==> config.mk <==
export PLATFORM = asap7
export DESIGN_NAME = button_blip_gen
export DESIGN_NICKNAME = d
export VERILOG_FILES = /design/src/rtl/button_blip_gen.sv
export SDC_FILE = /design/constraint.sdc
export NUM_CORES = 1
export LEC_CHECK = 0
export BUFFER_PORTS_ARGS = -buffer_cell BUFx2_ASAP7_75t_R
export CAP_MARGIN = 20
export CORE_UTILIZATION = 63
export CORNER = TC
export CTS_CLUSTER_SIZE = 40
export DETAILED_ROUTE_END_ITERATION = 10
export PLACE_DENSITY = 0.94
export SLEW_MARGIN = 20
export SYNTH_ARGS = -nofsm -noshare
export SYNTH_HDL_FRONTEND = slang
export SYNTH_SLANG_ARGS = --single-unit
==> constraint.sdc <==
# times in ps, capacitances in fF
create_clock -name Clk100M -period 390 [get_ports Clk100M]
set_input_delay 97.5 -clock Clk100M [delete_from_list [all_inputs] [get_ports Clk100M]]
set_output_delay 97.5 -clock Clk100M [all_outputs]
set_load 2 [all_outputs]
==> src/rtl/button_blip_gen.sv <==
// Up/down push-button front end: synchronise, debounce, press blip with optional
// hold auto-repeat, and a registered output stage gated by the game window.

module button_blip_chan #(
    parameter int unsigned DEBOUNCE_CYCLES = 1_000_000,
    parameter bit          REPEAT_EN       = 1'b1,
    parameter int unsigned REPEAT_DELAY    = 50_000_000,
    parameter int unsigned REPEAT_PERIOD   = 10_000_000,
    parameter int unsigned CNT_W           = 26
) (
    input  logic Clk100M,
    input  logic reset,
    input  logic btn,
    output logic db,
    output logic blip
);

    localparam logic [CNT_W-1:0] DB_LAST    = CNT_W'(DEBOUNCE_CYCLES - 1);
    localparam logic [CNT_W-1:0] DELAY_LAST = CNT_W'(REPEAT_DELAY - 1);
    localparam logic [CNT_W-1:0] PER_LAST   = CNT_W'(REPEAT_PERIOD - 1);

    typedef enum logic [1:0] {ST_IDLE, ST_PRESSED, ST_REPEAT} stateT;

    logic             syncA, syncB;
    logic [CNT_W-1:0] dbCnt;
    logic [CNT_W-1:0] rCnt, rCntNext;
    stateT            state, stateNext;

    always_ff @(posedge Clk100M or negedge reset) begin
        if (!reset) begin
            syncA <= 1'b0;
            syncB <= 1'b0;
        end else begin
            syncA <= btn;
            syncB <= syncA;
        end
    end

    // Counter only runs while the synced level disagrees with db; any match restarts it.
    always_ff @(posedge Clk100M or negedge reset) begin
        if (!reset) begin
            db    <= 1'b0;
            dbCnt <= '0;
        end else if (syncB == db) begin
            dbCnt <= '0;
        end else if (dbCnt == DB_LAST) begin
            db    <= ~db;
            dbCnt <= '0;
        end else begin
            dbCnt <= dbCnt + 1'b1;
        end
    end

    always_ff @(posedge Clk100M or negedge reset) begin
        if (!reset) begin
            state <= ST_IDLE;
            rCnt  <= '0;
        end else begin
            state <= stateNext;
            rCnt  <= rCntNext;
        end
    end

    // IDLE with db high can only follow a db rising edge, so it marks a fresh press.
    always_comb begin
        stateNext = state;
        rCntNext  = rCnt;
        blip      = 1'b0;
        if (!db) begin
            stateNext = ST_IDLE;
            rCntNext  = '0;
        end else begin
            case (state)
                ST_IDLE: begin
                    blip      = 1'b1;
                    stateNext = ST_PRESSED;
                    rCntNext  = '0;
                end
                ST_PRESSED: begin
                    if (REPEAT_EN) begin
                        if (rCnt == DELAY_LAST) begin
                            blip      = 1'b1;
                            stateNext = ST_REPEAT;
                            rCntNext  = '0;
                        end else begin
                            rCntNext = rCnt + 1'b1;
                        end
                    end
                end
                ST_REPEAT: begin
                    if (rCnt == PER_LAST) begin
                        blip     = 1'b1;
                        rCntNext = '0;
                    end else begin
                        rCntNext = rCnt + 1'b1;
                    end
                end
                default: begin
                    stateNext = ST_IDLE;
                    rCntNext  = '0;
                end
            endcase
        end
    end

endmodule

module button_blip_gen #(
    parameter int unsigned DEBOUNCE_CYCLES = 1_000_000,
    parameter bit          REPEAT_EN       = 1'b1,
    parameter int unsigned REPEAT_DELAY    = 50_000_000,
    parameter int unsigned REPEAT_PERIOD   = 10_000_000,
    parameter int unsigned CNT_W           = 26
) (
    input  logic Clk100M,
    input  logic reset,
    input  logic enable,
    input  logic btnUp,
    input  logic btnDown,
    output logic up,
    output logic down,
    output logic dbUp,
    output logic dbDown
);

    logic rawUp, rawDown;

    button_blip_chan #(
        .DEBOUNCE_CYCLES(DEBOUNCE_CYCLES),
        .REPEAT_EN      (REPEAT_EN),
        .REPEAT_DELAY   (REPEAT_DELAY),
        .REPEAT_PERIOD  (REPEAT_PERIOD),
        .CNT_W          (CNT_W)
    ) upChan (
        .Clk100M(Clk100M),
        .reset  (reset),
        .btn    (btnUp),
        .db     (dbUp),
        .blip   (rawUp)
    );

    button_blip_chan #(
        .DEBOUNCE_CYCLES(DEBOUNCE_CYCLES),
        .REPEAT_EN      (REPEAT_EN),
        .REPEAT_DELAY   (REPEAT_DELAY),
        .REPEAT_PERIOD  (REPEAT_PERIOD),
        .CNT_W          (CNT_W)
    ) downChan (
        .Clk100M(Clk100M),
        .reset  (reset),
        .btn    (btnDown),
        .db     (dbDown),
        .blip   (rawDown)
    );

    // Coincident blips cancel; masked blips are dropped rather than held.
    always_ff @(posedge Clk100M or negedge reset) begin
        if (!reset) begin
            up   <= 1'b0;
            down <= 1'b0;
        end else begin
            up   <= rawUp & enable & ~rawDown;
            down <= rawDown & enable & ~rawUp;
        end
    end

endmodule
Word level (Yosys, flattened, before mapping)
Cells that the tools add are included.

$add $sub $neg: 4. Multipliers: 0. Divide/modulo/power cells: 0. Order comparisons: 0. Equality and inequality tests: 16. Shifts and indexed selects: 0. Multiplexer cells: 26. Bitwise gates (word level): 10. Reduce and logical (&&, ||, !) cells: 6.

Operators with widths (count): $mux 26 (10); $add 26x1->26 const B (4); $pmux 26 s2 (2); $eq 26x20->1 const B (2); $eq 26x24->1 const B (2); $eq 26x26->1 const B (2); $pmux 2 s3 (2); $mux 2 (4); $reduce_and 2->1 (4); $mux 1 (6); $ne 3x3->1 const B (2); $not 1->1 (6); $pmux 1 s3 (2); $and 1x1->1 (4); $eq 2x1->1 const B (2); $eq 2x2->1 const B (2); $logic_not 2->1 (2); $ne 2x2->1 const B (2); $eq 1x1->1 (2).

Flip-flop bits (word level): 116. Latch bits: 0. RAM bits: 0. Bits in read-only memories: 0. Input port bits: 5. Output and inout port bits: 4. Logic and storage cells: 76. Memories kept: 0.

Depth between registers and ports, before layout
Gate-level depths: netlist of the first run.

Depth after elaboration: 6. Mapped depth: 7. Mapped depth without buffers: 5.

By module
Synthesis of the first run repeated with hierarchy kept, for this count alone.

Cell total of the unflattened synthesis: 547. Area total of the unflattened synthesis: 85.628 sq um.

By module, submodules not included: button_blip_chan (upChan) (times used 1, cells an instance 273, area each 42.792 sq um, seq. area each 21.608 sq um); button_blip_chan (downChan) (times used 1, cells an instance 265, area each 41.640 sq um, seq. area each 21.608 sq um); button_blip_gen (times used 1, cells an instance 9, area each 1.196 sq um, seq. area each 0.758 sq um).

Least setup slack after synthesis of the first run
Ideal clock, no wire load.

Path kind: register to register. Start: register downChan.rCnt[0]. End: register downChan.rCnt[20]. Library setup time: 21.1 ps. Arrival time: 337.9 ps. Required time: 368.9 ps. Slack: 31.0 ps. Stages on the path, launching flop included: 8. Buffers on the path: 2. Clock period less this slack: 359.0 ps. Cells stage by stage: DFFASRHQNx1 -> OR5x1 -> OR5x1 -> BUFx6f -> OR5x1 -> BUFx3 -> XOR2x2 -> AND3x1.

Cells in the longest elaborated chain, start to end: 4. Elaborated cells between the ends (all ways): 7. Classes of those cells: 1 x add/sub; 2 x eq/ne; 4 x mux.

RTL lines: from (decl) (line 26) `logic [CNT_W-1:0] rCnt, rCntNext;`; from (signal assigned) (line 60) `rCnt <= rCntNext;`; $add 26x1->26 (tied with other cells) (line 86, 95); $mux 26 (on tied branches) (line 91, 81); $pmux 26 s2 * (line 73) `case (state)`; $mux 26 * (line 69) `if (!db) begin`; net downChan.rCntNext[20] (line 26).

Mark *: on every way through the listed nets, which the timed path passes. The rest lies on a longest branch. A chain may end at the register's enable or synchronous reset.

Final worst setup path of the first run
Start: register downChan.rCnt[1]. End: register downChan.rCnt[22].

Same word-level chain as after synthesis.

==> impl_metrics.tcl, run 1 <==
set metrics [dict create \
    ys_seq_area_share_pct 51.0 \
    path_class "reg -> reg" \
    clk_latency_ps 84 \
    die_w_um 13.7 \
    drt-pass1-iter-count 4 \
    finalPower_mw 0.604 \
    core_area_sq_um 135 \
    final_nets 677 \
    wl_m2_um 481 \
    final_area_sq_um 98.6 \
    die_area_sq_um 188 \
    vias_per_cell 7.50 \
    worst_pin_slew_ps 174 \
    hold_path_depth 1 \
    final_core_util_pct 72.8 \
    start_kind "flop" \
    drtIter0Drc 176 \
    synthDistinctLibCells 29 \
    grt_usage_pct 10.1 \
    pwr_density_cell_nw_per_um2 6130 \
    synth_area_leaders "DFFASRHQNx1, AND3x1, XOR2x2, OAI21x1, OR3x1" \
    cts_setup_buffers 0 \
    avgRoutedWirePerCell_um 1.96 \
    critical_path.max_fanout 9 \
    yosys_warnings 1 \
    reg2reg_slack_ps 28 \
    grt_pass1_vias 5414 \
    vias 5779 \
    min_from "btnDown" \
    hold_viol 0 \
    die_height_um 13.7 \
    required_ps 452 \
    holdBufCountCts 0 \
    cts_resized 0 \
    syn2layout_area_growth_pct 14.3 \
    status "finished clean" \
    drc 0 \
    placed_area_sq_um 93.6 \
    grt_pass1_wl_um 2500 \
    port_buffers 8 \
    period_share_pct 92.9 \
    layout_common_cells "DFFASRHQNx1, TIEHIx1, AND3x1" \
    clockRootBuffer "BUFx4" \
    reg2reg_from "downChan.rCnt[1]" \
    num-fill-cells 595 \
    synth_top_cell_area_share_pct 51.0 \
    max_freq_mhz 2760 \
    finalClockSkew_ps 5.41 \
    ant_nets 0 \
    clock_sinks 116 \
    slew_violations 0 \
    cts_buffer_depth 2 \
    max_slew_margin_pct 45.5 \
    synth-seq-cells 116 \
    holdCritPathClass "in -> reg" \
    synth_area_per_cell_sq_um 0.159 \
    wl_m4_um 144 \
    reg2regPathDepth 6 \
    numCtsBuffers 17 \
    grt_max_degree 51 \
    r2r_end "downChan.rCnt[22]" \
    dpl.hpwl_um 1030 \
    maxCapViolCount 0 \
    period_needed_ps 362 \
    rows 43 \
    tns_ps 0 \
    clk_pin_slew_ps 16 \
    cts_tree "done" \
    p_leak_nw 67.9 \
    hold_end "downChan.syncA" \
    synthCells 543 \
    worstPathArrival_ps 425 \
    synth_area_sq_um 86.2 \
    grt_setup_unrepaired "false" \
    antenna_cells 0 \
    gp_congestion 0.506 \
    drive_gt1_share_pct 20.1 \
    start_util_pct 63.7 \
    end_kind "flop" \
    yosys.area.top_type "DFFASRHQNx1" \
    vdd_drop_max_mv 3.28 \
    setup_viol 0 \
    htreeDepth 4 \
    io_pins 9 \
    grt_overflow_total 0 \
    wl_m3_um 859 \
    wirelength_um 1520 \
]
==> sequential cells by signal, indices dropped and copies added (netlist names) <==
signal	cells
downChan.state	2
down	1
downChan.dbCnt	26
downChan.rCnt	26
downChan.syncB	1
upChan.syncB	1
upChan.state	2
up	1
downChan.db	1
upChan.syncA	1
upChan.dbCnt	26
upChan.db	1
upChan.rCnt	26
downChan.syncA	1
==> how the worst max path moves through the flow <==
stage	from	to	slack, ps	cells after the start
after floorplan	downChan.rCnt[0]	downChan.rCnt[20]	31	7
after global placement	downChan.rCnt[1]	downChan.rCnt[18]	39	6
after detailed placement	downChan.rCnt[1]	downChan.rCnt[22]	32	6
after CTS	downChan.rCnt[1]	downChan.rCnt[22]	30	6
after global routing	downChan.rCnt[1]	downChan.rCnt[22]	20	6
final	downChan.rCnt[1]	downChan.rCnt[22]	28	6
==> metal layers <==
layer,global-route usage [%],part of all wire (%),vias up
M5,3.06,1.9,0
M1,-,-,2118
M7,0,0,-
M4,2.43,9.5,38
M6,0,0,0
M3,22.2,57,405
M2,21.5,32,3218
==> cell type report <==
class | instances | area (sq um) | area share [%]
clock buffer | 19 | 3.75 | 3.80
clock inverter | 13 | 1.22 | 1.24
inverter | 20 | 0.875 | 0.887
multi-input combinational | 381 | 39.4 | 40.0
sequential | 116 | 44.0 | 44.6
tap | 86 | 2.51 | 2.54
tie | 116 | 5.07 | 5.15
timing repair buffer | 20 | 1.76 | 1.79
==> cell families (layout without fill, tap and decap cells) <==
family,Yosys count,after routing,share of synthesized area [%]
flops,116,116,51.0
buf+inv,45,72,3.23
other cells,1,116,0.0507
xor+xnor,33,33,6.14
simple gates,292,292,31.8
compound gates,56,56,7.75
==> worst max-delay path: stages (launching register included) <==
cell,delay [ps]
DFFASRHQNx1,74
OR5x1,70
OR5x1,55
BUFx3,29
OR4x1,49
XOR2x2,39
AND3x1,25
==> power by group <==
part	switching, mW	leakage (nW)	internal [mW]
Clock	0.165	7.06	0.216
Combinational	0.0193	44.4	0.00492
Sequential	0.00240	16.5	0.197
==> cells in the mapped netlist <==
cell         number
AND2x2           16
AND3x1           60
AND4x1           37
AND4x2            2
AND5x1            8
AO22x2            1
AO32x1            1
AOI21x1           1
BUFx2            23
BUFx3             1
BUFx6f            1
DFFASRHQNx1     116
INVx1            20
NAND2x1          43
NAND3x1           1
NOR2x1           12
NOR3x1            2
OA211x2           8
OA21x2            3
OA31x2            1
OAI21x1          39
OAI22x1           2
OR2x2            22
OR3x1            44
OR4x1            32
OR5x1            13
TIEHIx1           1
XNOR2x2           3
XOR2x2           30
==> stage by stage <==
step	std cells	hold WS [ps]	setup slack, ps
6_report	771	14.1	27.7
3_5_place_dp	739	49.8	31.6
5_1_grt	771	9.39	19.8
3_3_place_gp	739	48.6	38.5
4_1_cts	771	10.7	30.1
2_1_floorplan	658	46.6	31.0
Note: power is estimated with default switching activity, not from simulation.
==> inputs of run 2 (changes only) <==
--- a/config.mk
+++ b/config.mk
@@ -11,7 +11,7 @@
 export CORNER = TC
 export CTS_CLUSTER_SIZE = 40
 export DETAILED_ROUTE_END_ITERATION = 10
-export PLACE_DENSITY = 0.94
+export PLACE_DENSITY = 0.9
 export SLEW_MARGIN = 20
 export SYNTH_ARGS = -nofsm -noshare
 export SYNTH_HDL_FRONTEND = slang
==> run 2 against run 1 <==
Effect of this change: non-clock buffer count down 1; critical path type unchanged; hold slack better by 0.20 ps; utilization about the same; cell area about the same; routed wire length down 5.3%; highest routed layer unchanged.
==> impl_metrics.tcl, run 2 (synthesis gave the netlist of run 1 again) <==
set metrics [dict create \
    wl_m4_um 122 \
    wirelength_um 1430 \
    holdCritPathClass "in -> reg" \
    gp_congestion 0.507 \
    start_util_pct 63.7 \
    crit_family "simple AND/OR/NAND/NOR gates" \
    period_share_pct 93.2 \
    port_buffers 8 \
    hold_viol 0 \
    routed.top_layer "M5" \
    tns_ps 0 \
    end_kind "flop" \
    io_pins 9 \
    cts_resized 0 \
    final_core_util_pct 72.8 \
    critical_path.max_fanout 8 \
    grt_usage_pct 9.60 \
    dp.cells 738 \
    clock_sinks 116 \
    cts_setup_buffers 0 \
    worstPathArrival_ps 426 \
    holdBufCountCts 0 \
    core_area_sq_um 135 \
    die_height_um 13.7 \
    clk_pin_slew_ps 14 \
    syn2layout_area_growth_pct 14.4 \
    p_leak_nw 68.1 \
    cp_common_cell "OR5x1" \
    antenna_cells 0 \
    dpl.hpwl_um 974 \
    drc 0 \
    cts_buffer_depth 2 \
    finalClockSkew_ps 5.74 \
    slew_violations 0 \
    required_ps 453 \
    clk_latency_ps 85 \
    maxCapViolCount 0 \
    crit_chain "OR5x1, OR5x1, BUFx3, OR4x1, XOR2x2, AND3x1" \
    grt_pass1_wl_um 2410 \
    slowest_delay_ps 73 \
    die_w_um 13.7 \
    vdd_drop_max_mv 3.36 \
    reg2reg_slack_ps 27 \
    grt_overflow_total 0 \
    crit_buf_inv 1 \
    drive_gt1_share_pct 19.8 \
    ant_nets 0 \
    vias 5760 \
    grt_pass1_vias 5267 \
    clockRootBuffer "BUFx4" \
    avgRoutedWirePerCell_um 1.87 \
    rows 43 \
    status "finished clean" \
    finalPower_mw 0.613 \
    worst_pin_slew_ps 172 \
    htreeDepth 4 \
    drtIter0Drc 110 \
    wl_m3_um 782 \
    die_area_sq_um 188 \
    wl_m2_um 507 \
    numCtsBuffers 17 \
    instances_no_fill 768 \
    max_slew_margin_pct 46.3 \
    cts_tree "done" \
    grt_max_degree 48 \
    max_freq_mhz 2750 \
    start_kind "flop" \
    setup_viol 0 \
    cp_slowest_cell "DFFASRHQNx1" \
    final_nets 676 \
    path_class "reg -> reg" \
    grt_setup_unrepaired "false" \
    vias_per_cell 7.50 \
    drt-pass1-iter-count 4 \
    layout_common_cells "DFFASRHQNx1, TIEHIx1, AND3x1" \
    period_needed_ps 363 \
    pwr_density_cell_nw_per_um2 6220 \
]
==> run 2: final timing paths <==
path                                        from           endpoint  depth (start not counted)
worst max-delay path            downChan.rCnt[1]  downChan.rCnt[18]                          6
worst min-delay path                       btnUp       upChan.syncA                          1
worst max register to register  downChan.rCnt[1]  downChan.rCnt[18]                          6
worst min register to register    downChan.syncA     downChan.syncB                          1
max in group asynchronous                  reset   upChan.dbCnt[10]                          2
min in group asynchronous                  reset  downChan.rCnt[23]                          1
==> run 2: through the flow <==
step / instance area (sq um) / setup WS, ps / hold WS [ps]
after floorplan: 91.2 / 31.0 / 46.6
after global placement: 93.5 / 35.7 / 47.8
after detailed placement: 93.5 / 31.1 / 48.2
after CTS: 98.6 / 29.6 / 13.3
after global routing: 98.6 / 19.1 / 8.51
final: 98.6 / 26.7 / 14.3
==> run 2: per-layer routing <==
metal	track usage, %	up-vias
M1	-	2114
M2	21.3	3259
M3	20.3	350
M4	3.04	37
M5	2.32	0
M6	0	0
M7	0	-
==> run 2: power breakdown <==
| part | leakage, nW | total [mW] | internal (mW) | switching (mW) |
|---|---|---|---|---|
| Clock | 7.30 | 0.390 | 0.245 | 0.144 |
| Sequential | 16.5 | 0.200 | 0.197 | 0.00250 |
| Combinational | 44.3 | 0.0238 | 0.00470 | 0.0191 |
==> run 2: layout make-up <==
cell class              count  area, sq um
clock buffers              24         4.58
clock inverters             6        0.496
fillers                   616         36.8
inverters                  20        0.875
multi-input cells         381         39.4
flip-flops and latches    116         44.0
well taps                  86         2.51
tie cells                 116         5.07
repair buffers             19         1.68
==> inputs of run 3 (changes only) <==
--- a/config.mk
+++ b/config.mk
@@ -7,11 +7,12 @@
 export LEC_CHECK = 0
 export BUFFER_PORTS_ARGS = -buffer_cell BUFx2_ASAP7_75t_R
 export CAP_MARGIN = 20
-export CORE_UTILIZATION = 63
+export CORE_UTILIZATION = 64
 export CORNER = TC
+export CTS_BUF_LIST = BUFx2_ASAP7_75t_R BUFx4_ASAP7_75t_R BUFx8_ASAP7_75t_R
 export CTS_CLUSTER_SIZE = 40
 export DETAILED_ROUTE_END_ITERATION = 10
-export PLACE_DENSITY = 0.9
+export PLACE_DENSITY = 0.91
 export SLEW_MARGIN = 20
 export SYNTH_ARGS = -nofsm -noshare
 export SYNTH_HDL_FRONTEND = slang
==> run 3 against run 2 <==
Effect of this change: die area decreased by 1.3%; fmax down 0.23%; routed wire length fell by 1.5%; utilization is 2.0 points higher; setup slack got worse by 0.85 ps; critical path type unchanged.
==> impl_metrics.tcl, run 3 (synthesis gave the netlist of run 1 again) <==
set metrics [dict create \
    vias_per_cell 7.51 \
    pwr_density_cell_nw_per_um2 5710 \
    die_w_um 13.6 \
    grt_usage_pct 9.88 \
    wirelength_um 1410 \
    cts_buffer_depth 2 \
    final_nets 677 \
    hold_path_depth 1 \
    placed_area_sq_um 93.5 \
    clockRootBuffer "BUFx4" \
    drc 0 \
    avgRoutedWirePerCell_um 1.84 \
    period_needed_ps 364 \
    r2r_end "downChan.rCnt[18]" \
    final_area_sq_um 98.1 \
    syn2layout_area_growth_pct 13.7 \
    setup_viol 0 \
    num-fill-cells 612 \
    max_slew_margin_pct 32.8 \
    vdd_drop_max_mv 2.53 \
    numCtsBuffers 17 \
    required_ps 446 \
    multi_input_comb_area_sq_um 39.4 \
    drt-pass1-iter-count 4 \
    port_buffers 8 \
    dp.cells 737 \
    reg2regPathDepth 6 \
    antenna_cells 0 \
    reg2reg_slack_ps 26 \
    p_leak_nw 67.0 \
    gp_congestion 0.511 \
    maxCapViolCount 0 \
    die_height_um 13.6 \
    drive_gt1_share_pct 19.9 \
    grt_setup_unrepaired "false" \
    cts_resized 0 \
    drtIter0Drc 123 \
    instances_no_fill 767 \
    start_kind "flop" \
    worstPathArrival_ps 421 \
    clock_sinks 116 \
    cts_tree "done" \
    grt_pass1_wl_um 2360 \
    start_util_pct 65.8 \
    cts_setup_buffers 0 \
    finalClockSkew_ps 5.13 \
    tns_ps 0 \
    rows 42 \
    slew_violations 0 \
    finalPower_mw 0.560 \
    grt_max_degree 117 \
    end_kind "flop" \
    regArea_sq_um 44.0 \
    holdCritPathClass "in -> reg" \
    vias 5761 \
    hold_end "upChan.syncA" \
    ant_nets 0 \
    grt_overflow_total 0 \
    hold_viol 0 \
    htreeDepth 4 \
    finalHoldWorstSlack_ps 21.5 \
    period_share_pct 93.4 \
    clk_latency_ps 78 \
    core_area_sq_um 131 \
    status "finished clean" \
    die_area_sq_um 185 \
    reg2reg_from "downChan.rCnt[1]" \
    path_class "reg -> reg" \
    layout_common_cells "DFFASRHQNx1, TIEHIx1, AND3x1" \
    grt_pass1_vias 5128 \
    dpl.hpwl_um 927 \
    worst_pin_slew_ps 215 \
    clk_pin_slew_ps 14 \
    io_pins 9 \
    min_from "btnUp" \
    critical_path.max_fanout 8 \
    max_freq_mhz 2750 \
    holdBufCountCts 0 \
]
## run 3: changes by cell type in the layout (fill, tap and decap cells not counted), sizes merged
cell / before / now
BUF: 43 / 46
INV: 26 / 24
## run 3: layout make-up
type	instances	area share (%)
Clock buffer	26	4.36
Tie cell	116	5.17
Inverter	20	0.892
Sequential cell	116	44.8
Tap cell	84	2.50
Timing Repair Buffer	20	1.80
Multi-Input combinational cell	381	40.2
Clock inverter	4	0.238
## run 3: layer usage
metal / vias to the layer above / share of wire, % / track usage [%] / routed length, um
M1: 2116 / - / - / -
M2: 3256 / 35 / 23.0 / 493
M3: 361 / 54 / 20.1 / 761
M4: 28 / 9.6 / 2.94 / 135
M5: 0 / 1.6 / 2.69 / 22
M6: 0 / 0 / 0 / 0
M7: - / 0 / 0 / 0
## run 3: critical path, stage by stage, from the launching register on
cell and delay [ps]:
DFFASRHQNx1 73, OR5x1 68, OR5x1 57, BUFx3 30, OR4x1 50, XOR2x2 39
AND3x1 24
## run 3: stage by stage
step	util, %	worst slack (ps)
after floorplan	-	31.0
after global placement	71.4	37.0
after detailed placement	71.4	29.6
after CTS	74.8	28.8
after global routing	74.8	20.9
final	74.8	25.8
## run 3: how the worst max path moves through the flow
stage / start / endpoint / slack [ps]
after CTS: downChan.rCnt[1] / downChan.rCnt[18] / 29
after detailed placement: downChan.rCnt[1] / downChan.rCnt[18] / 30
final: downChan.rCnt[1] / downChan.rCnt[18] / 26
after global routing: downChan.rCnt[1] / downChan.rCnt[18] / 21
after floorplan: downChan.rCnt[0] / downChan.rCnt[20] / 31
after global placement: downChan.rCnt[1] / downChan.rCnt[18] / 37
## run 3: power by group
part	total (mW)	leakage [nW]	internal [mW]	switching (mW)
clock network	0.337	5.95	0.209	0.128
registers	0.200	16.5	0.197	0.00242
logic	0.0234	44.6	0.00456	0.0188
total	0.560	67.0	0.411	0.149
